===== src/rtl/alu_shift_seq.sv =====
// Sequential shift/rotate unit: one bit position per clock under a start/busy/done handshake.
// Results (R/C/Z) are registered on entry to DONE so they are valid while done is high.
module alu_shift_seq #(
  parameter int WIDTH   = 8,
  parameter int SHAMT_W = 3
) (
  input  logic               clk,
  input  logic               rst,
  input  logic               start,
  input  logic [2:0]         mode,
  input  logic [WIDTH-1:0]   A,
  input  logic [SHAMT_W-1:0] B,
  output logic [WIDTH-1:0]   R,
  output logic               C,
  output logic               Z,
  output logic               busy,
  output logic               done
);
  localparam logic [2:0] M_ROL = 3'd0, M_ROR = 3'd1, M_SHL = 3'd2, M_SHR = 3'd3, M_ASR = 3'd4;

  typedef enum logic [1:0] {S_IDLE, S_RUN, S_DONE} state_t;

  state_t             r_state;
  logic [WIDTH-1:0]   r_work;
  logic [SHAMT_W-1:0] r_cnt;
  logic [2:0]         r_mode;
  logic               r_carry;
  logic [WIDTH-1:0]   r_res;
  logic               r_c;
  logic               r_z;
  logic               r_done;

  logic [WIDTH-1:0]   w_step;
  logic               w_cout;

  always_comb begin
    w_step = r_work;
    w_cout = r_carry;
    case (r_mode)
      M_ROL: begin w_step = {r_work[WIDTH-2:0], r_work[WIDTH-1]}; w_cout = r_work[WIDTH-1]; end
      M_ROR: begin w_step = {r_work[0], r_work[WIDTH-1:1]};       w_cout = r_work[0];       end
      M_SHL: begin w_step = {r_work[WIDTH-2:0], 1'b0};            w_cout = r_work[WIDTH-1]; end
      M_SHR: begin w_step = {1'b0, r_work[WIDTH-1:1]};            w_cout = r_work[0];       end
      M_ASR: begin w_step = {r_work[WIDTH-1], r_work[WIDTH-1:1]}; w_cout = r_work[0];       end
      default: ;
    endcase
  end

  always_ff @(posedge clk or posedge rst) begin
    if (rst) begin
      r_state <= S_IDLE;
      r_work  <= '0;
      r_cnt   <= '0;
      r_mode  <= '0;
      r_carry <= 1'b0;
      r_res   <= '0;
      r_c     <= 1'b0;
      r_z     <= 1'b0;
      r_done  <= 1'b0;
    end else begin
      r_done <= 1'b0;
      case (r_state)
        S_IDLE: begin
          if (start) begin
            r_work  <= A;
            r_cnt   <= B;
            r_mode  <= mode;
            r_carry <= 1'b0;
            // PASS modes behave as a zero-amount op: straight to DONE with R=A
            if (B != '0 && mode <= M_ASR) begin
              r_state <= S_RUN;
            end else begin
              r_state <= S_DONE;
              r_res   <= A;
              r_c     <= 1'b0;
              r_z     <= (A == '0);
              r_done  <= 1'b1;
            end
          end
        end
        S_RUN: begin
          r_work  <= w_step;
          r_carry <= w_cout;
          r_cnt   <= r_cnt - 1'b1;
          if (r_cnt == SHAMT_W'(1)) begin
            r_state <= S_DONE;
            r_res   <= w_step;
            r_c     <= w_cout;
            r_z     <= (w_step == '0);
            r_done  <= 1'b1;
          end
        end
        S_DONE:  r_state <= S_IDLE;
        default: r_state <= S_IDLE;
      endcase
    end
  end

  assign busy = (r_state != S_IDLE);
  assign R    = r_res;
  assign C    = r_c;
  assign Z    = r_z;
  assign done = r_done;
endmodule


===== config.mk =====
export PLATFORM = asap7
export DESIGN_NAME = alu_shift_seq
export DESIGN_NICKNAME = d
export VERILOG_FILES = /design/src/rtl/alu_shift_seq.sv
export SDC_FILE = /design/constraint.sdc
export NUM_CORES = 1
export LEC_CHECK = 0
export BUFFER_PORTS_ARGS = -buffer_cell BUFx2_ASAP7_75t_R
export CORE_AREA = 2 2 8.9 9.1
export CORNER = TC
export CTS_BUF_LIST = BUFx4_ASAP7_75t_R BUFx8_ASAP7_75t_R
export CTS_CLUSTER_DIAMETER = 8
export DETAILED_ROUTE_END_ITERATION = 10
export DIE_AREA = 0 0 10.9 11.1
export PLACE_DENSITY = 0.81
export SLEW_MARGIN = 20
export SYNTH_ARGS = -nofsm -noshare
export SYNTH_HDL_FRONTEND = slang
export SYNTH_SLANG_ARGS = --single-unit

===== constraint.sdc =====
# times in ps, capacitances in fF
create_clock -name clk -period 280 [get_ports clk]
set_input_delay 28 -clock clk [delete_from_list [all_inputs] [get_ports clk]]
set_output_delay 28 -clock clk [all_outputs]
set_load 1 [all_outputs]

==> flow_metrics.env, run 1 <==
export IMPL_routed_wl_um=542
export IMPL_ff2ff_setup_slack_ps=13
export IMPL_instances_no_fill=317
export IMPL_dieArea_sq_um=121
export IMPL_required_ps=322
export IMPL_hold_end="r_mode[1]"
export IMPL_cap_violations=0
export IMPL_core_area_sq_um=45.9
export IMPL_clk_latency_ps=56
export IMPL_htreeDepth=1
export IMPL_area_delta_synth_final_pct=20.5
export IMPL_vias=2044
export IMPL_hold_start="mode[1]"
export IMPL_core_rowCount=25
export IMPL_worstPathArrival_ps=309
export IMPL_nets=285
export IMPL_clk_pin_slew_ps=30
export IMPL_fin_crit_ps=267
export IMPL_io_pins=29
export IMPL_ir_drop_v=0.00612
export IMPL_critPathSlowestCell="DFFASRHQNx1"
export IMPL_skew_ps=4.44
export IMPL_hold_viol_final=0
export IMPL_postSynthCellCount=201
export IMPL_avgRoutedWirePerCell_um=1.71
export IMPL_dpl_cell_area_sq_um=31.6
export IMPL_hp_class="in -> reg"
export IMPL_cts_tree="done"
export IMPL_cts_setup_buffers=0
export IMPL_yosys_area_top_type="DFFASRHQNx1"
export IMPL_vias_per_cell=6.45
export IMPL_place_hpwl_um=424
export IMPL_power_density_mw_per_mm2=28000
export IMPL_grt_max_degree=29
export IMPL_slew_viol_final=0
export IMPL_syn_area_sq_um=26.9
export IMPL_grt_overflow=0
export IMPL_fin_setup_tns_ps=0
export IMPL_grt_usage_pct=5.41
export IMPL_die_y_um=11.1
export IMPL_cts_root_buffer="BUFx4"
export IMPL_relSlewSlack_pct=71.8
export IMPL_ys_ff_latch=28
export IMPL_num_fill_cells=268
export IMPL_status="completed"
export IMPL_r2r_cells=5
export IMPL_cp_max_fo=9
export IMPL_numCtsBuffers=3
export IMPL_synthTopCellsByCount="29 x NAND2x1, 28 x DFFASRHQNx1, 22 x INVx1"
export IMPL_crit_type="reg -> reg"
export IMPL_multi_input_area_sq_um=13.5
export IMPL_ant_nets=0
export IMPL_startpoint_type="flip-flop"
export IMPL_dr_pass1_iters=2
export IMPL_rsz0062_at_grt="false"
export IMPL_seq_area_sq_um=10.6
export IMPL_drive_above_1_share_pct=37.1
export IMPL_gp_congestion=0.524
export IMPL_ys_flop_type="DFFASRHQNx1"
export IMPL_crit_chain="OR4x1, AO211x2, BUFx3, NAND2x1, OA21x2"
export IMPL_grt_pass1_vias=1809
export IMPL_synth_top_area_share_pct=39.5
export IMPL_leakage_nw=21.6
export IMPL_yosysUniqueCellTypes=32
export IMPL_max_stage_delay_ps=89
export IMPL_drc=0
export IMPL_finalCritPeriodShare_pct=95.4
export IMPL_yosys_top_cells_area="DFFASRHQNx1 40%, NAND2x1 9.4%, OA21x2 8.0%, AO21x1 5.5%, OAI21x1 4.3%"
export IMPL_setup_viol=0
export IMPL_portBuffers=28
export IMPL_tightest_slew_ps=90.3
export IMPL_grt_pass1_wl_um=876
export IMPL_drt_iter0_drc=31
export IMPL_clockBufferDepth=2
export IMPL_r2r_end="R[0]"
export IMPL_die_w_um=10.9
export IMPL_critPathTopFamily="flip-flops"
export IMPL_yosysSeqAreaShare_pct=39.5
export IMPL_initial_core_util_pct=58.5
export IMPL_end_kind="flip-flop"
export IMPL_hold_depth=3
export IMPL_fmax_ghz=3.74
export IMPL_syn_area_per_cell_sq_um=0.134
export IMPL_critPathBufInv=1
export IMPL_yosysMostFrequentCell="NAND2x1"
export IMPL_r2r_start="r_state[0]"
export IMPL_async_flop_share_pct=100
export IMPL_n_antenna_cell=0
export IMPL_cts_sinks=28
export IMPL_yosys_warnings=1
export IMPL_dp_cells=308
export IMPL_final_cell_area_sq_um=32.4
[report_power, final]
| part | internal, mW | switching [mW] |
|---|---|---|
| clock network | 0.0212 | 0.0368 |
| logic | 0.291 | 0.287 |
| registers | 0.208 | 0.0619 |
| total | 0.519 | 0.386 |
[sequential cells by signal, summed over array words and instances (netlist names)]
| signal | cells |
|---|---|
| C | 1 |
| R | 8 |
| Z | 1 |
| done | 1 |
| r_carry | 1 |
| r_cnt | 3 |
| r_mode | 3 |
| r_state | 2 |
| r_work | 8 |
[worst min-delay path, stage by stage]
cell	delay, ps
BUFx2	15
BUFx2	19
OA21x2	23
[layout make-up]
| cell class | count | area share (%) |
|---|---|---|
| multi-input cells | 133 | 41.8 |
| flip-flops and latches | 28 | 32.8 |
| repair buffers | 48 | 11.8 |
| well taps | 50 | 4.50 |
| inverters | 26 | 4.10 |
| tie cells | 28 | 3.78 |
| clock buffers | 3 | 0.946 |
| clock inverters | 1 | 0.225 |
[worst max-delay path by stage]
stage | start | depth (start not counted) | endpoint
finish | r_state[0] | 5 | R[0]
global route | r_state[0] | 5 | R[3]
CTS | r_state[0] | 5 | R[0]
detailed placement | r_state[0] | 5 | Z
global placement | r_state[0] | 5 | Z
floorplan | r_cnt[1] | 7 | Z
[per-layer routing]
layer	up-vias	GRT usage (%)	wire [um]
M1	792	-	-
M2	1102	12.6	211
M3	136	10.7	260
M4	14	1.63	54
M5	0	1.23	14
M6	0	0	0
M7	-	0	0
[through the flow]
step	setup WS, ps	util [%]	power, mW	hold slack, ps
global placement	21.8	68.9	0.842	56.1
floorplan	17.9	-	0.759	38.7
finish	12.9	70.5	0.906	10.2
CTS	14.5	70.2	0.906	0.177
detailed placement	19.1	68.9	0.849	56.5
global route	8.39	70.5	0.942	9.44
[layout by cell type (no fill, tap or decap), drive strengths merged, types with 4 or more instances in the layout]
cell / synthesis / routed
OA211: 9 / 9
AND3: 12 / 12
AND4: 4 / 4
AND2: 5 / 5
TIEHI: 1 / 28
DFFASRHQN: 28 / 28
OR4: 5 / 5
AO21: 17 / 17
BUF: 13 / 51
INV: 26 / 27
NAND2: 31 / 31
OAI21: 10 / 10
OR3: 4 / 4
OA21: 21 / 21
[kinds of logic (layout without fill, tap and decap cells)]
group,count (synthesis),count (layout),synth area share (%)
other,1,28,0.163
AND/OR/NAND/NOR,68,68,24.0
buffers and inverters,39,78,9.93
AO/OA/AOI/OAI,65,65,26.3
flip-flops,28,28,39.5
[what timing repair did]
item                      CTS  global route
hold endpoints to repair    3             3
gates resized for setup     0             0
hold buffers                3             2
No activity file was read; power rests on OpenSTA's default activity.
==> run 2: changes to the inputs <==
- CORE_AREA: 2 2 8.9 9.1 -> 1 1 7.9 8.1
- DIE_AREA: 0 0 10.9 11.1 -> 0 0 8.9 9.1
==> run 2 against run 1 <==
Net effect:
- combinational power down 1%
- clock-buffer cell count up 1
- sequential power up 1%
- non-clock buffer count down 1
- total power up 0.56%
- global-route usage up 2.8 points
- register-to-register slack worse by 5 ps
- final cell count up 0.32%
- clock skew down 0.51 ps
- setup slack worse by 5.4 ps
- routed wire length down 5.4%
- die area down 33%
- critical path type unchanged
- critical endpoint is now Z
==> flow_metrics.env, run 2 (same netlist as run 1, synthesis figures left out) <==
export IMPL_dr_pass1_iters=4
export IMPL_clk_latency_ps=56
export IMPL_vias_per_cell=6.34
export IMPL_clk_pin_slew_ps=28
export IMPL_core_area_sq_um=48.1
export IMPL_setup_viol=0
export IMPL_final_util_pct=67.4
export IMPL_avgRoutedWirePerCell_um=1.61
export IMPL_hold_viol_final=0
export IMPL_htreeDepth=1
export IMPL_grt_overflow=0
export IMPL_r2r_cells=6
export IMPL_skew_ps=3.93
export IMPL_cts_tree="done"
export IMPL_grt_pass1_wl_um=838
export IMPL_relSlewSlack_pct=72.2
export IMPL_r2r_start="r_mode[0]"
export IMPL_worstPathArrival_ps=313
export IMPL_routed_wl_um=513
export IMPL_crit_type="reg -> reg"
export IMPL_final_cell_mix="33 x BUFx2, 29 x NAND2x1, 28 x DFFASRHQNx1, 28 x TIEHIx1, 22 x INVx1"
export IMPL_finalCritPeriodShare_pct=97.3
export IMPL_cp_startpoint="r_mode[0]"
export IMPL_end_kind="flip-flop"
export IMPL_portBuffers=28
export IMPL_wl_m3_um=271
export IMPL_slew_viol_final=0
export IMPL_nets=284
export IMPL_leakage_nw=21.6
export IMPL_drt_iter0_drc=35
export IMPL_clockBufferDepth=2
export IMPL_initial_core_util_pct=55.8
export IMPL_ir_drop_v=0.00639
export IMPL_critPathSlowestCell="DFFASRHQNx1"
export IMPL_place_hpwl_um=394
export IMPL_cap_violations=0
export IMPL_tightest_slew_ps=89.0
export IMPL_numCtsBuffers=3
export IMPL_cts_setup_buffers=0
export IMPL_io_pins=29
export IMPL_m2_length_um=181
export IMPL_dieArea_sq_um=81.0
export IMPL_hp_class="in -> reg"
export IMPL_power_density_mw_per_mm2=28100
export IMPL_core_rowCount=26
export IMPL_wl_m4_um=43
export IMPL_status="completed"
export IMPL_required_ps=320
export IMPL_startpoint_type="flip-flop"
export IMPL_gp_congestion=0.521
export IMPL_final_common_cell="BUFx2"
export IMPL_fin_crit_ps=273
export IMPL_n_antenna_cell=0
export IMPL_hold_start="mode[0]"
export IMPL_hold_depth=3
export IMPL_grt_usage_pct=8.24
export IMPL_fmax_ghz=3.67
export IMPL_grt_pass1_vias=1892
export IMPL_rsz0062_at_grt="false"
export IMPL_cts_root_buffer="BUFx4"
export IMPL_drc=0
export IMPL_max_stage_delay_ps=72
export IMPL_drive_above_1_share_pct=36.8
export IMPL_grt_max_degree=29
export IMPL_r2r_end="Z"
export IMPL_die_w_um=8.90
export IMPL_cts_sinks=28
export IMPL_hold_end="r_mode[0]"
export IMPL_die_y_um=9.10
export IMPL_fin_setup_tns_ps=0
export IMPL_vias=2017
export IMPL_cp_max_fo=19
export IMPL_ant_nets=0
export IMPL_crit_chain="BUFx6f, NAND2x2, OA211x2, AO21x1, AND5x1, AO221x2"
export IMPL_area_delta_synth_final_pct=20.8
export IMPL_ff2ff_setup_slack_ps=7
run 2: cell type report:
cell class,instances,area [sq um]
Tap cell,52,1.52
Fill cell,273,15.7
Clock buffer,4,0.481
Inverter,26,1.33
Timing Repair Buffer,47,3.75
Tie cell,28,1.22
Multi-Input combinational cell,133,13.5
Sequential cell,28,10.6
run 2: worst max path at each step:
stage | end | slack [ps] | depth (start not counted)
final | Z | 7 | 6
after global routing | Z | 4 | 6
after CTS | Z | 9 | 6
after detailed placement | Z | 14 | 6
after global placement | Z | 18 | 6
after floorplan | Z | 18 | 7
run 2: metal layers:
| layer | share of wire [%] | vias to the layer above | global-route usage [%] |
|---|---|---|---|
| M7 | 0 | - | 0 |
| M5 | 3.1 | 0 | 2.44 |
| M3 | 53 | 114 | 17.9 |
| M2 | 35 | 1097 | 17.2 |
| M1 | - | 790 | - |
| M6 | 0 | 0 | 0 |
| M4 | 8.4 | 16 | 2.36 |
run 2: through the flow:
stage	area, sq um	worst slack [ps]	instances	total power, mW	hold WS (ps)
2_1_floorplan	28.0	17.9	228	0.759	38.7
3_3_place_gp	31.6	18.2	309	0.836	57.4
3_5_place_dp	31.6	13.8	309	0.842	57.5
4_1_cts	32.4	8.66	317	0.910	0.884
5_1_grt	32.4	4.25	318	0.944	9.60
6_report	32.4	7.48	318	0.911	10.3
run 2: worst max-delay path: cells and delay by family, from the launching register on:
| kind | cells | cell delay (ps) |
|---|---|---|
| flip-flops | 1 | 72 |
| buffers and inverters | 1 | 33 |
| AND/OR/NAND/NOR | 2 | 65 |
| AO/OA/AOI/OAI | 3 | 87 |
run 2: repair_timing:
action / 4_1_cts / 5_1_grt
endpoints found under the hold margin: 4 / 1
setup endpoints to repair: 0 / 0
hold buffers: 4 / 1
resized for setup: 0 / 0
run 2: power breakdown:
| part | switching [mW] | internal (mW) | leakage (nW) | total, mW |
|---|---|---|---|---|
| clock network | 0.0356 | 0.0316 | 0.597 | 0.0672 |
| registers | 0.0658 | 0.208 | 5.04 | 0.274 |
| logic | 0.283 | 0.287 | 16.0 | 0.570 |
==> run 3: changes to the inputs <==
- ABC_AREA: unset -> 1
- PLACE_DENSITY: 0.81 -> 0.82
==> run 3 against run 2 <==
Net effect:
- critical path depth up 1
- sequential power shrank 5%
- sequential cell count stayed put
- core utilization increased by 2.0 points
- critical endpoint is now r_work[7]
- routed wire length shrank 6.6%
- first-iteration DRC count is 40% higher
- cell area rose by 2.9%
- synthesized area rose by 1.4%
- die area unchanged
==> flow_metrics.env, run 3 <==
export IMPL_yosysSeqAreaShare_pct=39.0
export IMPL_p_comb_share_pct=66.8
export IMPL_skew_ps=3.38
export IMPL_routed_wl_um=479
export IMPL_avgRoutedWirePerCell_um=1.44
export IMPL_seqPwrFrac_pct=27.6
export IMPL_cts_sinks=28
export IMPL_hold_viol_final=0
export IMPL_ys_flop_type="DFFASRHQNx1"
export IMPL_dr_pass1_iters=2
export IMPL_instances_no_fill=333
export IMPL_fin_crit_ps=273
export IMPL_place_hpwl_um=399
export IMPL_relSlewSlack_pct=72.6
export IMPL_power_density_mw_per_mm2=28000
export IMPL_die_y_um=9.10
export IMPL_power_frac_clock_pct=5.5
export IMPL_critPathMostFrequentCell="BUFx3"
export IMPL_nets=300
export IMPL_startpoint_type="flip-flop"
export IMPL_final_common_cell="INVx1"
export IMPL_status="completed"
export IMPL_postSynthCellCount=210
export IMPL_die_w_um=8.90
export IMPL_core_area_sq_um=48.1
export IMPL_ys_ff_latch=28
export IMPL_rsz0062_at_grt="false"
export IMPL_end_kind="flip-flop"
export IMPL_vias=1903
export IMPL_max_stage_delay_ps=82
export IMPL_drive_above_1_share_pct=27.0
export IMPL_clk_pin_slew_ps=27
export IMPL_vias_per_cell=5.71
export IMPL_required_ps=315
export IMPL_dieArea_sq_um=81.0
export IMPL_yosysUniqueCellTypes=25
export IMPL_cap_violations=0
export IMPL_ant_nets=0
export IMPL_hp_class="in -> async"
export IMPL_setup_viol=0
export IMPL_worstPathArrival_ps=309
export IMPL_syn_area_sq_um=27.2
export IMPL_yosys_top_cells_area="DFFASRHQNx1 39%, AOI21x1 12%, NOR2x1 9.6%, INVx1 6.1%, NAND2x1 4.5%"
export IMPL_io_pins=29
export IMPL_crit_type="reg -> reg"
export IMPL_grt_pass1_vias=1887
export IMPL_intPower_uw=489
export IMPL_switching_share_pct=47.8
export IMPL_dp_cells=325
export IMPL_finalCritPeriodShare_pct=97.6
export IMPL_core_rowCount=26
export IMPL_yosys_area_top_type="DFFASRHQNx1"
export IMPL_numCtsBuffers=3
export IMPL_clockBufferDepth=2
export IMPL_drt_iter0_drc=49
export IMPL_htreeDepth=1
export IMPL_tightest_slew_ps=87.5
export IMPL_p_sw_uw=447
export IMPL_yosysMostFrequentCell="INVx1"
export IMPL_area_delta_synth_final_pct=22.6
export IMPL_portBuffers=28
export IMPL_cts_tree="done"
export IMPL_async_flop_share_pct=100
export IMPL_fmax_ghz=3.66
export IMPL_cts_resized=0
export IMPL_grt_pass1_wl_um=804
export IMPL_crit_chain="BUFx3, NOR2x2, BUFx3, NOR2x1, AO21x1, OR3x1, OAI21x1"
export IMPL_cts_root_buffer="BUFx4"
export IMPL_n_antenna_cell=0
export IMPL_leakage_nw=20.7
export IMPL_final_cell_mix="38 x INVx1, 31 x BUFx2, 30 x NOR2x1"
export IMPL_clk_latency_ps=54
export IMPL_syn_area_per_cell_sq_um=0.130
export IMPL_ir_drop_v=0.00626
export IMPL_cp_max_fo=14
export IMPL_gp_congestion=0.517
export IMPL_initial_core_util_pct=56.6
export IMPL_grt_max_degree=29
export IMPL_slew_viol_final=0
export IMPL_grt_usage_pct=7.93
export IMPL_ff2ff_setup_slack_ps=7
export IMPL_synth_top_area_share_pct=39.0
export IMPL_yosys_warnings=1
export IMPL_grt_overflow=0
export IMPL_critPathSlowestCell="DFFASRHQNx1"
export IMPL_num_fill_cells=260
export IMPL_synthTopCellsByCount="38 x INVx1, 30 x NOR2x1, 29 x AOI21x1"
export IMPL_drc=0
export IMPL_fin_setup_tns_ps=0
run 3: what timing repair did:
item | 4_1_cts | 5_1_grt
endpoints found under the setup margin | 0 | 5
setup buffers | 0 | 2
hold buffers | 3 | 0
hold endpoints to repair | 3 | 0
run 3: cell families (layout without fill, tap and decap cells):
kind of cell	Yosys count	after routing	share of synthesized area, %
AOI/OAI and AO/OA	63	63	25.8
buffers and inverters	49	93	9.85
DFF	28	28	39.0
other	1	28	0.161
and+or+nand+nor	69	69	25.2
run 3: critical path, delay by kind of cell (launching register included):
family / cells / cell delay, ps
AND/OR/NAND/NOR: 3 / 62
buffers and inverters: 2 / 68
flip-flops: 1 / 82
AO/OA/AOI/OAI: 2 / 39
run 3: path summary, 6_finish.rpt:
check | start | endpoint | cells past startpoint
worst min-delay path | rst | C | 3
max in group asynchronous | rst | r_cnt[1] | 3
min in group clk | start | r_state[0] | 4
worst max-delay path | r_state[0] | r_work[7] | 7
worst min register to register | C | C | 1
worst max register to register | r_state[0] | r_work[7] | 7
run 3: power by group through the flow:
stage / Combinational [mW] / Sequential [mW] / Clock, mW
after floorplan: 0.514 / 0.255 / 0
after global placement: 0.610 / 0.263 / 0
after detailed placement: 0.617 / 0.265 / 0
after CTS: 0.619 / 0.260 / 0.0530
after global routing: 0.656 / 0.263 / 0.0558
final: 0.625 / 0.259 / 0.0519
run 3: layer usage:
layer / wire length [um] / GRT usage, % / part of all wire [%]
M7: 0 / 0 / 0
M2: 157 / 15.5 / 33
M5: 20 / 2.44 / 4.2
M4: 43 / 2.06 / 9.0
M6: 0 / 0 / 0
M3: 258 / 18.2 / 54
run 3: cell type report:
| class | instances | area, sq um | share of cell area (%) |
|---|---|---|---|
| multi-input combinational | 132 | 13.9 | 41.6 |
| sequential | 28 | 10.6 | 31.8 |
| timing repair buffer | 49 | 3.95 | 11.8 |
| inverter | 41 | 1.88 | 5.63 |
| tap | 52 | 1.52 | 4.54 |
| tie | 28 | 1.22 | 3.67 |
| clock buffer | 3 | 0.306 | 0.917 |
run 3: stage by stage:
stage | hold WS (ps) | power (mW) | util [%] | area [sq um] | setup WS, ps
floorplan | 38.7 | 0.769 | - | 28.4 | 9.82
global placement | 56.5 | 0.873 | 67.9 | 32.7 | 6.87
detailed placement | 56.6 | 0.881 | 67.9 | 32.7 | 0.651
CTS | 1.99 | 0.933 | 69.0 | 33.2 | 3.56
global route | 4.64 | 0.975 | 69.4 | 33.4 | 1.56
finish | 0.392 | 0.936 | 69.4 | 33.4 | 6.83
